==> config.mk <==
export PLATFORM = ihp-sg13g2
export DESIGN_NAME = i2c_responder
export DESIGN_NICKNAME = d
export VERILOG_FILES = /design/src/rtl/i2c_pkg.sv /design/src/rtl/i2c_line_sync.sv /design/src/rtl/i2c_responder.sv
export SDC_FILE = /design/constraint.sdc
export NUM_CORES = 1
export LEC_CHECK = 0
export ABC_AREA = 1
export BUFFER_PORTS_ARGS = -buffer_cell sg13g2_buf_4
export CORE_MARGIN = 20
export CORE_UTILIZATION = 45
export DETAILED_ROUTE_END_ITERATION = 8
export PLACE_DENSITY = 0.66
export SYNTH_ARGS = -nofsm -noshare
export SYNTH_HDL_FRONTEND = slang
export SYNTH_SLANG_ARGS = --single-unit
==> constraint.sdc <==
create_clock -name Clock -period 2.1 [get_ports Clock]
set_input_delay 0.21 -clock Clock [delete_from_list [all_inputs] [get_ports Clock]]
set_output_delay 0.21 -clock Clock [all_outputs]
set_load 0.01 [all_outputs]
==> src/rtl/i2c_pkg.sv <==
// Shared definitions for the I2C write-only responder: state encoding,
// default device address and the address-frame match helper.
package i2c_pkg;

    // Address used when the instantiating design does not override it.
    localparam logic [6:0] DEFAULT_DEVICE_ADDRESS = 7'h50;

    // Protocol position of the responder within a bus transaction.
    typedef enum logic [2:0] {
        ST_IDLE      = 3'd0,
        ST_ADDRESS   = 3'd1,
        ST_ADDR_ACK  = 3'd2,
        ST_DATA      = 3'd3,
        ST_DATA_ACK  = 3'd4,
        ST_IGNORE    = 3'd5
    } state_e;

    // A frame is ours only when the 7-bit address matches and it is a write;
    // reads are not supported, so a read to our address is treated as foreign.
    function automatic logic addr_frame_match(input logic [7:0] frame,
                                              input logic [6:0] dev_addr);
        return (frame[7:1] == dev_addr) && !frame[0];
    endfunction

endpackage

==> src/rtl/i2c_line_sync.sv <==
// Two-flop synchronizer for one raw bus line, plus single-cycle rise and
// fall pulses derived from the synchronized level.
module i2c_line_sync (
    input  logic Clock,
    input  logic Reset,
    input  logic i_line,
    output logic o_level,
    output logic o_rise,
    output logic o_fall
);

    logic r_meta;
    logic r_sync;
    logic r_prev;

    // Synchronizer chain plus one history flop for edge detection.
    always_ff @(posedge Clock or negedge Reset) begin
        // NOTE: reset to 1 (idle bus level) so releasing reset on a quiet bus
        // produces no phantom edge; state updates use <= so the chain shifts
        // one stage per clock regardless of statement order.
        if (!Reset) begin
            r_meta <= 1'b1;
            r_sync <= 1'b1;
            r_prev <= 1'b1;
        end else begin
            r_meta <= i_line;
            r_sync <= r_meta;
            r_prev <= r_sync;
        end
    end

    assign o_level = r_sync;
    assign o_rise  = r_sync & ~r_prev;
    assign o_fall  = ~r_sync & r_prev;

endmodule

==> src/rtl/i2c_responder.sv <==
// Write-only I2C responder: detects START/STOP, matches a 7-bit address,
// acknowledges address and data bytes, and presents each received byte
// on DataOut with a one-cycle DataValid pulse.
module i2c_responder
    import i2c_pkg::*;
#(
    parameter logic [6:0] DeviceAddress = DEFAULT_DEVICE_ADDRESS
) (
    input  logic       Clock,
    input  logic       Reset,
    input  logic       SCL,
    input  logic       SDA,
    output logic       SDAPullDown,
    output logic [7:0] DataOut,
    output logic       DataValid,
    output logic       Addressed,
    output logic       Busy
);

    // Synchronized bus lines and their edge pulses.
    logic w_scl;
    logic w_scl_rise;
    logic w_scl_fall;
    logic w_sda;
    logic w_sda_rise;
    logic w_sda_fall;

    i2c_line_sync u_scl_sync (
        .Clock   (Clock),
        .Reset   (Reset),
        .i_line  (SCL),
        .o_level (w_scl),
        .o_rise  (w_scl_rise),
        .o_fall  (w_scl_fall)
    );

    i2c_line_sync u_sda_sync (
        .Clock   (Clock),
        .Reset   (Reset),
        .i_line  (SDA),
        .o_level (w_sda),
        .o_rise  (w_sda_rise),
        .o_fall  (w_sda_fall)
    );

    // Bus conditions: SDA may only change while SCL is high for START/STOP.
    logic w_start;
    logic w_stop;
    assign w_start = w_sda_fall & w_scl;
    assign w_stop  = w_sda_rise & w_scl;

    // Registered state.
    state_e     r_state;
    logic [2:0] r_bit_cnt;
    logic [7:0] r_shift;
    logic       r_pull;
    logic [7:0] r_data_out;
    logic       r_data_valid;
    logic       r_addressed;
    logic       r_busy;

    // Next-state values.
    state_e     w_next_state;
    logic [2:0] w_next_bit_cnt;
    logic [7:0] w_next_shift;
    logic       w_next_pull;
    logic [7:0] w_next_data_out;
    logic       w_next_data_valid;
    logic       w_next_addressed;
    logic       w_next_busy;

    // Byte as it will look once the current SDA bit is shifted in.
    logic [7:0] w_frame;
    logic       w_last_bit;
    assign w_frame    = {r_shift[6:0], w_sda};
    assign w_last_bit = (r_bit_cnt == 3'd7);

    // Next-state and output decode; START outranks STOP, which outranks bit handling.
    always_comb begin
        // NOTE: every target gets a hold/default value first so no path through
        // the case statement leaves a signal unassigned and infers a latch.
        w_next_state      = r_state;
        w_next_bit_cnt    = r_bit_cnt;
        w_next_shift      = r_shift;
        w_next_pull       = r_pull;
        w_next_data_out   = r_data_out;
        w_next_data_valid = 1'b0;
        w_next_addressed  = r_addressed;
        w_next_busy       = r_busy;

        if (w_start) begin
            w_next_state     = ST_ADDRESS;
            w_next_bit_cnt   = 3'd0;
            w_next_pull      = 1'b0;
            w_next_addressed = 1'b0;
            w_next_busy      = 1'b1;
        end else if (w_stop) begin
            w_next_state     = ST_IDLE;
            w_next_bit_cnt   = 3'd0;
            w_next_pull      = 1'b0;
            w_next_addressed = 1'b0;
            w_next_busy      = 1'b0;
        end else begin
            unique case (r_state)
                ST_IDLE: begin
                    // Wait for START; all other bus activity is ignored.
                end

                ST_ADDRESS: begin
                    if (w_scl_rise) begin
                        w_next_shift   = w_frame;
                        w_next_bit_cnt = r_bit_cnt + 3'd1;
                        if (w_last_bit) begin
                            w_next_state = addr_frame_match(w_frame, DeviceAddress)
                                         ? ST_ADDR_ACK : ST_IGNORE;
                        end
                    end
                end

                ST_DATA: begin
                    if (w_scl_rise) begin
                        w_next_shift   = w_frame;
                        w_next_bit_cnt = r_bit_cnt + 3'd1;
                        if (w_last_bit) begin
                            w_next_data_out   = w_frame;
                            w_next_data_valid = 1'b1;
                            w_next_state      = ST_DATA_ACK;
                        end
                    end
                end

                ST_ADDR_ACK, ST_DATA_ACK: begin
                    // First SCL fall ends bit 8 and starts the ACK slot;
                    // the second one ends the ACK slot.
                    if (w_scl_fall) begin
                        if (!r_pull) begin
                            w_next_pull = 1'b1;
                        end else begin
                            w_next_pull  = 1'b0;
                            w_next_state = ST_DATA;
                            if (r_state == ST_ADDR_ACK) begin
                                w_next_addressed = 1'b1;
                            end
                        end
                    end
                end

                ST_IGNORE: begin
                    // Foreign address or read request: stay silent.
                end

                default: begin
                    w_next_state = ST_IDLE;
                    w_next_pull  = 1'b0;
                end
            endcase
        end
    end

    // Single clocked process holding FSM state, counter, shifter and outputs.
    always_ff @(posedge Clock or negedge Reset) begin
        if (!Reset) begin
            r_state      <= ST_IDLE;
            r_bit_cnt    <= 3'd0;
            r_shift      <= 8'h00;
            r_pull       <= 1'b0;
            r_data_out   <= 8'h00;
            r_data_valid <= 1'b0;
            r_addressed  <= 1'b0;
            r_busy       <= 1'b0;
        end else begin
            r_state      <= w_next_state;
            r_bit_cnt    <= w_next_bit_cnt;
            r_shift      <= w_next_shift;
            r_pull       <= w_next_pull;
            r_data_out   <= w_next_data_out;
            r_data_valid <= w_next_data_valid;
            r_addressed  <= w_next_addressed;
            r_busy       <= w_next_busy;
        end
    end

    assign SDAPullDown = r_pull;
    assign DataOut     = r_data_out;
    assign DataValid   = r_data_valid;
    assign Addressed   = r_addressed;
    assign Busy        = r_busy;

endmodule

======== Yosys cells after proc, flatten, opt, wreduce, memory -nomap -nowiden ========
Cells that the tools add are included.
operators by class
  $lt $le $gt $ge ......................... 0
  reductions and logical operators ........ 20
  bitwise logic cells ..................... 12
  add/sub/neg operators ................... 1
  $mul .................................... 0
  multiplexer cells ....................... 32
  equal/unequal tests ..................... 15
  div/mod/pow operators ................... 0
  shifts and indexed selects .............. 0
operators with widths
  operator               number
  $mux W3                13
  $reduce_bool A3 Y1     6
  $mux W1                17
  $ne A4 B3 Y1 const B   3
  $ne A4 B4 Y1 const B   3
  $pmux W3 S4            1
  $eq A3 B3 Y1 const B   3
  $reduce_and A4 Y1      2
  $eq A7 B7 Y1 const B   1
  $reduce_and A7 Y1      1
  $and A1 B1 Y1          6
  $eq A3 B2 Y1 const B   2
  $ne A3 B1 Y1 const B   2
  $not A1 Y1             6
  $reduce_or A2 Y1       3
  $reduce_and A5 Y1      1
  $reduce_and A2 Y1      2
  $reduce_or A4 Y1       1
  $add A3 B1 Y3 const B  1
  $eq A3 B1 Y1 const B   1
  $logic_not A3 Y1       1
  $pmux W1 S2            1
  $reduce_bool A2 Y1     1
  $logic_and A1 B1 Y1    1
  $logic_not A1 Y1       1
word-level totals
  RAM bits ................................ 0
  bits in read-only memories .............. 0
  word-level logic and storage cells ...... 94
  output and inout port bits .............. 12
  bits in latches ......................... 0
  input bits .............................. 4
  flip-flop bits (word level) ............. 31
  memories ................................ 0

======== Longest topological paths before layout ========
Gate-level depths: netlist (run 1).
  word-level depth ........................ 8
  gate-level depth with buffers ........... 10
  mapped depth without buffers ............ 10

======== Cells and area by module ========
Synthesis (run 1) repeated with hierarchy kept, for this count alone.
second synthesis, totals
  cells, all modules ...................... 153
  area total of the unflattened synthesis .. 2514.7 um2
modules (own cells, without submodules)
  module         seq. area each (um2)  times used  cells each  area each (um2)
  i2c_responder  1224.7                1           137         2130.1
  i2c_line_sync  147.0                 2           8           192.3

======== Worst setup path before layout (run 1) ========
OpenSTA, ideal clock, no wires.
  path kind ............................... register -> register
  start point ............................. register r_state[0]
  end point ............................... register r_data_out[7], in the netlist DataOut[7]
  setup time .............................. 0.120 ns
  data required time ...................... 1.980 ns
  buffers on the path ..................... 1
  period minus slack after synthesis ...... 1.036 ns
  arrival time ............................ 0.916 ns
  slack ................................... 1.064 ns
  stages on the path, launching flop included .. 8
  cells stage by stage .................... dfrbpq_1 > nand2_2 > nor3_2 > nand2b_2 > nor3_2 > buf_8 > nor2_2 > a21oi_2
on the way
  cells in the longest elaborated chain, start to end .. 2
ends and longest elaborated chain
  element                             RTL line              RTL
  start, declared                     i2c_responder.sv:53   state_e r_state;
  start signal, assigned              i2c_responder.sv:172  r_state <= w_next_state;
  $eq A3 B2 Y1                        i2c_responder.sv:104  unique case (r_state)
  $reduce_and A5 Y1 (no source line)  --
  end signal, assigned                i2c_responder.sv:176  r_data_out <= w_next_data_out;
  end, declared                       i2c_responder.sv:57   logic [7:0] r_data_out;
No other way between the ends.
A chain may end at the register's enable or synchronous reset.

======== Worst setup path in the final report (run 1) ========
  start point ............................. register r_state[0]
  end point ............................... register r_data_out[0], in the netlist DataOut[0]
The elaborated chain is that of the path after synthesis.

==> metrics.yaml, run 1 <==
status: "complete, no violations"
holdPathEnd: "u_sda_sync.r_meta$_DFF_PN1_"
dr.pass1.iters: 4
worstHoldPathType: "in2reg"
synth_top_area_share_pct: 61.6
cts_resized: 0
p_switching_w: 0.000319
cap_violations: 0
grt_pass1_vias: 1017
clk_pin_slew_worst_paths_ns: 0.04
yosysTopAreaCell: "dfrbpq_1"
p_clk_share_pct: 19.7
finalClockSkew_ns: 0.00183
synth_ff_type: "dfrbpq_1"
cts_buffers: 9
rr_worst_depth: 7
ios: 16
period_needed_ns: 1.31
hp-start: "SDA"
netlist_instances: 147
leakage_nw: 149
yosysWarnings: 1
yosysSeqAreaShare_pct: 61.6
synthTopCellsByCount: "nand2_1 (33), dfrbpq_1 (31), inv_1 (20)"
antenna_found_initial: 0
route.vias.total: 984
synth_area_leaders: "dfrbpq_1 (62%), nand2_1 (9.7%), a21oi_1 (4.8%)"
cts.htree.levels: 3
cp.arrival_ns: 1.40
cellPowerDensity_nw_per_um2: 523
fp-row-count: 18
fin_hold_ws_ns: 0.109
rrSetupSlack_ns: 0.79
wl_metal4_um: 6
synthMostInstantiatedCell: "nand2_1"
power_frac_seq_pct: 65.0
required_ns: 2.19
clock-sinks: 31
drc_errors: 0
vdd_drop_max_uv: 4960
clkLatencyLatePin_ns: 0.22
worstSetupPathType: "reg2reg"
worst_pin_slew_ns: 0.248
drive_gt1_share_pct: 18.5
die_width_um: 114
overflow: 0
relSlewSlack_pct: 90.1
hold_viol_final: 0
hold_depth: 2
core_area_um2: 5000
hold_buffers: 0
wl_metal3_mm: 1.64
reg2reg_from: "r_state[0]$_DFFE_PN0P_"
setup_violations: 0
p_int_w: 0.00117
wirelength_mm: 3.54
r2r-end: "DataOut[0]$_DFFE_PN0P_"
initial_core_util_pct: 49.3
nWellTaps: 0
critPathCaptureType: "flop"
antenna_cells: 0
wl_per_cell_um: 19.9
cts-root-buf: "buf_4"
grt_pass1_wl_mm: 5.81
combPwrFrac_pct: 15.3
fp.dieArea_um2: 13000
final_max_slew_viol_count: 0
power_switching_share_pct: 21.5
gp_congestion: 0.482
clock_path_buffers: 2
crit_fanout: 8
timing.final.crit_share_pct: 62.3
syn2layout_area_growth_pct: 15.4
cts_tree: "done"
synth.distinct_cells: 19
start_kind: "flop"
grtUsageTotal_pct: 4.34
syn_avg_cell_area_um2: 16.8
synth_fp_nets: 151
ys_seq_elements: 31
die_h_um: 114
final_antenna_net_count: 0
rsz0062_at_grt: "no"
final.setup.tns_ns: 0
max_freq_mhz: 764
dp_hpwl_mm: 2.67
drv_fanout: 0
cts_setup_buffers: 0
synth.cell_area_um2: 2460
drt-vias-per-instance: 5.53
layout.nets: 183
drt-metal2-wl_mm: 1.90
grt_max_degree: 9
drt_iter0_drc: 42
io_buffers: 15
per-layer routing:
metal | part of all wire [%] | up-vias | GRT usage (%)
Metal2 | 54 | 430 | 10.6
Metal3 | 46 | 3 | 7.21
Metal4 | 0.17 | 0 | 0
Metal1 | - | 551 | -
Metal5 | 0 | - | 0
power groups by stage:
stage	clock [W]	combinational [W]	sequential, W
after detailed placement	0	0.000228	0.000975
after floorplan	0	0.000164	0.000966
after global routing	0.000323	0.000260	0.000973
final	0.000293	0.000227	0.000966
after global placement	0	0.000225	0.000972
after CTS	0.000298	0.000230	0.000966
critical path, cell delays in order (launching register included):
cell and delay [ns]:
dfrbpq_1 0.25, nand2_2 0.10, nor3_2 0.15, nand2b_2 0.11, nor3_2 0.20, buf_1 0.22
nor2_1 0.06, a21oi_1 0.07
cell type report:
cell class | count | area, um^2
repair buffers | 23 | 276
flip-flops and latches | 31 | 1520
clock inverters | 1 | 5.44
multi-input cells | 93 | 793
fillers | 271 | 2150
clock buffers | 9 | 131
inverters | 21 | 120
per-stage QoR:
step	std cells	total power [W]	util, %	setup slack [ns]	cell area [um^2]
floorplan	147	0.00113	-	1.06	2460
global placement	168	0.00120	54.2	0.834	2710
detailed placement	168	0.00120	54.2	0.816	2710
CTS	178	0.00149	56.9	0.796	2840
global route	178	0.00156	56.9	0.628	2840
finish	178	0.00149	56.9	0.791	2840
cells by family after synthesis:
kind of cell,Yosys count,share of synthesized area (%)
buffers and inverters,23,6.19
AOI/OAI and AO/OA,26,9.79
DFF,31,61.6
xor gates and xnor gates,1,0.589
and+or+nand+nor,66,21.8
cell usage in the layout, fill, tap and decap left out:
cell type and count:
nand2b_1 1, nor2_1 16, nor2b_1 1, buf_4 24
nor3_1 2, nor3_2 2, nand2_2 2, inv_4 1
nand2_1 33, buf_1 8, inv_1 21, o21ai_1 12
xnor2_1 1, nand3_1 6, a21oi_1 13, a21oi_2 1
dfrbpq_1 31, nand2b_2 1, nor2_2 2
sequential cells by signal, summed over array words and instances, names as in the netlist:
| register | flops |
|---|---|
| u_scl_sync.r_prev | 1 |
| SDAPullDown | 1 |
| u_sda_sync.r_meta | 1 |
| u_scl_sync.o_level | 1 |
| DataOut | 8 |
| r_bit_cnt | 3 |
| u_sda_sync.o_level | 1 |
| DataValid | 1 |
| Busy | 1 |
| r_state | 3 |
| r_shift | 7 |
| u_scl_sync.r_meta | 1 |
| u_sda_sync.r_prev | 1 |
| Addressed | 1 |
worst max path at each step:
stage                                             from  slack (ns)                endpoint
final                           r_state[0]$_DFFE_PN0P_        0.79  DataOut[0]$_DFFE_PN0P_
after global routing      u_sda_sync.o_level$_DFF_PN1_        0.63  DataOut[6]$_DFFE_PN0P_
after CTS                       r_state[0]$_DFFE_PN0P_        0.80  DataOut[5]$_DFFE_PN0P_
after detailed placement        r_state[0]$_DFFE_PN0P_        0.82  DataOut[5]$_DFFE_PN0P_
after global placement          r_state[0]$_DFFE_PN0P_        0.83  DataOut[0]$_DFFE_PN0P_
after floorplan                 r_state[0]$_DFFE_PN0P_        1.06  DataOut[7]$_DFFE_PN0P_
Note: power is estimated with default switching activity, not from simulation.
==> run 2, diff against run 1 <==
clock period = 1.3 ns   (was 2.1 ns; I/O delays follow)
==> run 2 against run 1 <==
Combinational power up 67%. Clock skew grew 0.0027 ns. Flip-flop and latch count stayed put. Count of clock-buffer cells in the layout stayed put. Worst hold slack worse by 0.078 ns. Global-route usage is 0.33 points higher.
==> metrics.yaml, run 2 (same netlist as run 1, synthesis figures left out) <==
grt_pass1_vias: 1064  # was 1017
fill_cells: 285  # was 271
core_area_um2: 5000  # unchanged
crit_fanout: 8  # unchanged
setup_ws_ns: 0.118  # was 0.791 ns
period_needed_ns: 1.18  # was 1.31 ns
drive_gt1_share_pct: 19.3  # was 18.5%
multiInputGateArea_um2: 793  # unchanged
largest_reg_flops: 8  # unchanged
cellPowerDensity_nw_per_um2: 839  # was 523 nW/um^2
setup_violations: 0  # unchanged
initial_core_util_pct: 49.3  # unchanged
finalClockSkew_ns: 0.00454  # was 0.00183 ns
timing.final.crit_share_pct: 90.9  # was 62.3%
final_common_cell: "nand2_1"  # unchanged
max_freq_mhz: 846  # was 764 MHz
io_buffers: 15  # unchanged
cts.htree.levels: 3  # unchanged
worst_pin_slew_ns: 0.224  # was 0.248 ns
clock-sinks: 31  # unchanged
cap_violations: 0  # unchanged
critPathCaptureType: "flop"  # unchanged
dp_hpwl_mm: 2.93  # was 2.67 mm
leakage_nw: 146  # was 149 nW
hp-start: "SDA"  # unchanged
syn2layout_area_growth_pct: 16.4  # was 15.4%
drt_iter0_drc: 32  # was 42
nWellTaps: 0  # unchanged
cts_tree: "done"  # unchanged
cts_buffers: 9  # unchanged
cp_common_cell: "nor3_2"  # unchanged
r2r-end: "DataOut[0]$_DFFE_PN0P_"  # unchanged
overflow: 0  # unchanged
status: "complete, no violations"  # unchanged
holdPathEnd: "u_sda_sync.r_meta$_DFF_PN1_"  # unchanged
gp_congestion: 0.472  # was 0.482
rrSetupSlack_ns: 0.12  # was 0.79 ns
hold_depth: 2  # unchanged
ff_latch_area_um2: 1520  # unchanged
final_max_slew_viol_count: 0  # unchanged
dr.pass1.iters: 4  # unchanged
vdd_drop_max_uv: 6230  # was 4960 uV
worstSetupPathType: "reg2reg"  # unchanged
die_h_um: 114  # unchanged
hold_buffers: 0  # unchanged
rr_worst_depth: 7  # unchanged
ios: 16  # unchanged
required_ns: 1.39  # was 2.19 ns
fin_hold_ws_ns: 0.0314  # was 0.109 ns
layout_common_cells: "nand2_1 (33), dfrbpq_1 (31), buf_4 (24), inv_1 (21), nor2_1 (16)"  # unchanged
grt_pass1_wl_mm: 6.29  # was 5.81 mm
fp-row-count: 18  # unchanged
start_kind: "flop"  # unchanged
critPathMaxStageDelay_ns: 0.24  # was 0.25 ns
die_width_um: 114  # unchanged
cts_setup_buffers: 0  # unchanged
final.setup.tns_ns: 0  # unchanged
grtUsageTotal_pct: 4.67  # was 4.34%
relSlewSlack_pct: 91.1  # was 90.1%
cts_resized: 0  # unchanged
clk_pin_slew_worst_paths_ns: 0.04  # about the same
crit_chain: "nand2_2 -> nor3_2 -> nand2b_2 -> nor3_2 -> buf_2 -> nor2_1 -> a21oi_1"  # was nand2_2 -> nor3_2 -> nand2b_2 -> nor3_2 -> buf_1 -> nor2_1 -> a21oi_1
worstHoldPathType: "in2reg"  # unchanged
fp.dieArea_um2: 13000  # unchanged
drt-vias-per-instance: 5.35  # was 5.53
route.vias.total: 969  # was 984
clock_path_buffers: 2  # unchanged
grt_max_degree: 9  # unchanged
cts-root-buf: "buf_4"  # unchanged
layout.nets: 186  # was 183
wirelength_mm: 3.78  # was 3.54 mm
reg2reg_from: "r_state[0]$_DFFE_PN0P_"  # unchanged
antenna_found_initial: 0  # unchanged
hold_viol_final: 0  # unchanged
rsz0062_at_grt: "no"  # unchanged
final_antenna_net_count: 0  # unchanged
antenna_cells: 0  # unchanged
clkLatencyLatePin_ns: 0.22  # about the same
critPathSlowestCell: "dfrbpq_1"  # unchanged
drv_fanout: 0  # unchanged
drc_errors: 0  # unchanged
cp.arrival_ns: 1.28  # was 1.40 ns
dp_slack_ns: 0.132  # was 0.816 ns
wl_per_cell_um: 20.9  # was 19.9 um
[run 2: cell types whose count changed in the layout (fill, tap and decap cells not counted)]
cell and change:
buf_1 +1, buf_2 +2
[run 2: layout make-up]
cell class                      count  area share (%)
Sequential cell                    31            52.9
Clock buffer                        9            4.55
Inverter                           21            4.17
Timing Repair Buffer               26            10.5
Multi-Input combinational cell     93            27.6
Clock inverter                      1           0.190
[run 2: routing by layer]
metal	up-vias	global-route usage [%]	routed length [um]
Metal3	8	7.52	1670
Metal4	0	0	42
Metal5	-	0	0
Metal2	404	11.7	2070
Metal1	557	-	-
[run 2: power by group]
| part | switching (W) | internal, W |
|---|---|---|
| logic | 0.000231 | 0.000146 |
| registers | 0.0000752 | 0.00149 |
| clock network | 0.000212 | 0.000255 |
| total | 0.000518 | 0.00189 |
[run 2: worst max-delay path by stage]
stage | startpoint | end | slack (ns) | depth (start not counted)
4_1_cts | r_state[0]$_DFFE_PN0P_ | DataOut[0]$_DFFE_PN0P_ | 0.12 | 7
3_5_place_dp | r_state[0]$_DFFE_PN0P_ | DataOut[0]$_DFFE_PN0P_ | 0.13 | 7
6_report | r_state[0]$_DFFE_PN0P_ | DataOut[0]$_DFFE_PN0P_ | 0.12 | 7
3_3_place_gp | r_state[0]$_DFFE_PN0P_ | DataOut[0]$_DFFE_PN0P_ | 0.21 | 7
2_1_floorplan | r_state[0]$_DFFE_PN0P_ | DataOut[7]$_DFFE_PN0P_ | 0.26 | 7
5_1_grt | r_state[0]$_DFFE_PN0P_ | DataOut[6]$_DFFE_PN0P_ | 0.006 | 7
[run 2: per-stage QoR]
| step | area (um^2) | cells | total power, W | util [%] |
|---|---|---|---|---|
| 3_3_place_gp | 2730 | 171 | 0.00194 | 54.7 |
| 5_1_grt | 2870 | 181 | 0.00253 | 57.4 |
| 2_1_floorplan | 2460 | 147 | 0.00183 | - |
| 6_report | 2870 | 181 | 0.00241 | 57.4 |
| 3_5_place_dp | 2730 | 171 | 0.00195 | 54.7 |
| 4_1_cts | 2870 | 181 | 0.00243 | 57.4 |
[run 2: worst max-delay path: cells and delay by family, from the launching register on]
family / cells / cell delay (ns)
simple gates: 5 / 0.58
flops: 1 / 0.24
buf+inv: 1 / 0.18
compound gates: 1 / 0.06
==> run 3, diff against run 2 <==
ABC_CLOCK_PERIOD_IN_PS = 1300   (was unset)
PLACE_DENSITY = unset   (was 0.66)
PLACE_DENSITY_LB_ADDON = 0.3   (was unset)
==> run 3 against run 2 <==
Design area hardly changed. Flip-flop and latch count is the same. Highest routed layer unchanged. Register-to-register slack better by 0.02 ns. Critical path depth did not move. Final cell count shrank 1.1%. Clock skew increased by 0.0014 ns. Largest power group unchanged.
==> metrics.yaml, run 3 (same netlist as run 1, synthesis figures left out) <==
route.vias.total: 1015  # was 969
p_int_w: 0.00189  # about the same
antenna_found_initial: 0  # unchanged
die_h_um: 114  # unchanged
required_ns: 1.39  # about the same
wirelength_mm: 3.83  # was 3.78 mm
setup_ws_ns: 0.141  # was 0.118 ns
cellPowerDensity_nw_per_um2: 843  # was 839 nW/um^2
final_antenna_net_count: 0  # unchanged
cts-root-buf: "buf_4"  # unchanged
core_area_um2: 5000  # unchanged
hold_buffers: 0  # unchanged
fp.dieArea_um2: 13000  # unchanged
rrSetupSlack_ns: 0.14  # was 0.12 ns
clock-sinks: 31  # unchanged
cts_setup_buffers: 0  # unchanged
period_needed_ns: 1.16  # was 1.18 ns
overflow: 0  # unchanged
reg2reg_from: "r_state[0]$_DFFE_PN0P_"  # unchanged
vdd_drop_max_uv: 8640  # was 6230 uV
dp_hpwl_mm: 2.94  # was 2.93 mm
final_max_slew_viol_count: 0  # unchanged
grtUsageTotal_pct: 4.58  # was 4.67%
setup_violations: 0  # unchanged
relSlewSlack_pct: 91.6  # was 91.1%
clock_path_buffers: 2  # unchanged
grt_max_degree: 9  # unchanged
cap_violations: 0  # unchanged
fp-row-count: 18  # unchanged
p_clk_share_pct: 19.4  # about the same
ios: 16  # unchanged
nWellTaps: 0  # unchanged
worst_pin_slew_ns: 0.211  # was 0.224 ns
cp.arrival_ns: 1.25  # was 1.28 ns
status: "complete, no violations"  # unchanged
cts_buffers: 9  # unchanged
finalClockSkew_ns: 0.00593  # was 0.00454 ns
layout_common_cells: "nand2_1 (33), dfrbpq_1 (31), buf_4 (24), inv_1 (21), nor2_1 (16)"  # unchanged
start_kind: "flop"  # unchanged
r2r-end: "DataOut[0]$_DFFE_PN0P_"  # unchanged
initial_core_util_pct: 49.3  # unchanged
max_freq_mhz: 863  # was 846 MHz
gp_congestion: 0.489  # was 0.472
hold_viol_final: 0  # unchanged
hold_depth: 2  # unchanged
cts_tree: "done"  # unchanged
timing.final.crit_share_pct: 89.2  # was 90.9%
crit_fanout: 8  # unchanged
worstHoldPathType: "in2reg"  # unchanged
dr.pass1.iters: 4  # unchanged
critPathCaptureType: "flop"  # unchanged
drt-vias-per-instance: 5.67  # was 5.35
worstSetupPathType: "reg2reg"  # unchanged
drc_errors: 0  # unchanged
layout.nets: 184  # was 186
final_common_cell: "nand2_1"  # unchanged
power_switching_share_pct: 21.8  # was 21.5%
largest_reg_flops: 8  # unchanged
holdPathEnd: "u_sda_sync.r_meta$_DFF_PN1_"  # unchanged
clk_pin_slew_worst_paths_ns: 0.04  # about the same
rsz0062_at_grt: "no"  # unchanged
utilization_pct: 57.4  # about the same
dpl_cell_area_um2: 2730  # about the same
drt_iter0_drc: 29  # was 32
grt_pass1_vias: 1040  # was 1064
p_switching_w: 0.000527  # was 0.000518 W
drv_fanout: 0  # unchanged
hp-start: "SDA"  # unchanged
power_frac_seq_pct: 64.6  # was 64.9%
combPwrFrac_pct: 16.0  # was 15.7%
leakage_nw: 145  # was 146 nW
syn2layout_area_growth_pct: 16.3  # was 16.4%
grt_pass1_wl_mm: 6.20  # was 6.29 mm
rr_worst_depth: 7  # unchanged
antenna_cells: 0  # unchanged
io_buffers: 15  # unchanged
wl_per_cell_um: 21.4  # was 20.9 um
finalInstanceArea_um2: 2870  # about the same
clkLatencyLatePin_ns: 0.22  # about the same
dp_slack_ns: 0.159  # was 0.132 ns
drive_gt1_share_pct: 19.0  # was 19.3%
die_width_um: 114  # unchanged
cts_resized: 0  # unchanged
final.setup.tns_ns: 0  # unchanged
cts.htree.levels: 3  # unchanged
[run 3: critical path: stages (launching register included)]
cell and delay, ns:
dfrbpq_1 0.24, nand2_2 0.10, nor3_2 0.15, nand2b_2 0.11, nor3_2 0.11, buf_1 0.20, nor2_1 0.06, a21oi_1 0.07
[run 3: how the worst max path moves through the flow]
stage | startpoint | endpoint | slack [ns] | depth (start not counted)
final | r_state[0]$_DFFE_PN0P_ | DataOut[0]$_DFFE_PN0P_ | 0.14 | 7
after global routing | r_state[0]$_DFFE_PN0P_ | DataOut[6]$_DFFE_PN0P_ | 0.05 | 7
after CTS | r_state[0]$_DFFE_PN0P_ | DataOut[0]$_DFFE_PN0P_ | 0.14 | 7
after detailed placement | r_state[0]$_DFFE_PN0P_ | DataOut[0]$_DFFE_PN0P_ | 0.16 | 7
after global placement | r_state[0]$_DFFE_PN0P_ | DataOut[6]$_DFFE_PN0P_ | 0.22 | 7
after floorplan | r_state[0]$_DFFE_PN0P_ | DataOut[7]$_DFFE_PN0P_ | 0.26 | 7
[run 3: cell type report]
cell class	count	area, um^2
fillers	290	2130
flip-flops and latches	31	1520
multi-input cells	93	793
repair buffers	24	299
clock buffers	9	131
inverters	21	120
clock inverters	1	5.44
[run 3: metal layers]
layer / track usage, % / vias to the layer above / share of wire (%) / wire length [um]
Metal1: - / 554 / - / -
Metal3: 7.38 / 14 / 45 / 1720
Metal5: 0 / - / 0 / 0
Metal4: 0 / 0 / 0.84 / 32
Metal2: 11.4 / 447 / 54 / 2070
[run 3: power groups by stage]
| stage | sequential [W] | clock [W] | combinational (W) |
|---|---|---|---|
| 3_3_place_gp | 0.00157 | 0 | 0.000378 |
| 2_1_floorplan | 0.00156 | 0 | 0.000265 |
| 5_1_grt | 0.00157 | 0.000521 | 0.000440 |
| 4_1_cts | 0.00156 | 0.000483 | 0.000387 |
| 3_5_place_dp | 0.00157 | 0 | 0.000383 |
| 6_report | 0.00156 | 0.000470 | 0.000386 |
[run 3: stage by stage]
step / cells / power, W / hold WS (ns)
2_1_floorplan: 147 / 0.00183 / 0.181
3_3_place_gp: 169 / 0.00195 / 0.184
3_5_place_dp: 169 / 0.00196 / 0.187
4_1_cts: 179 / 0.00243 / 0.0192
5_1_grt: 179 / 0.00253 / 0.00562
6_report: 179 / 0.00242 / 0.0294
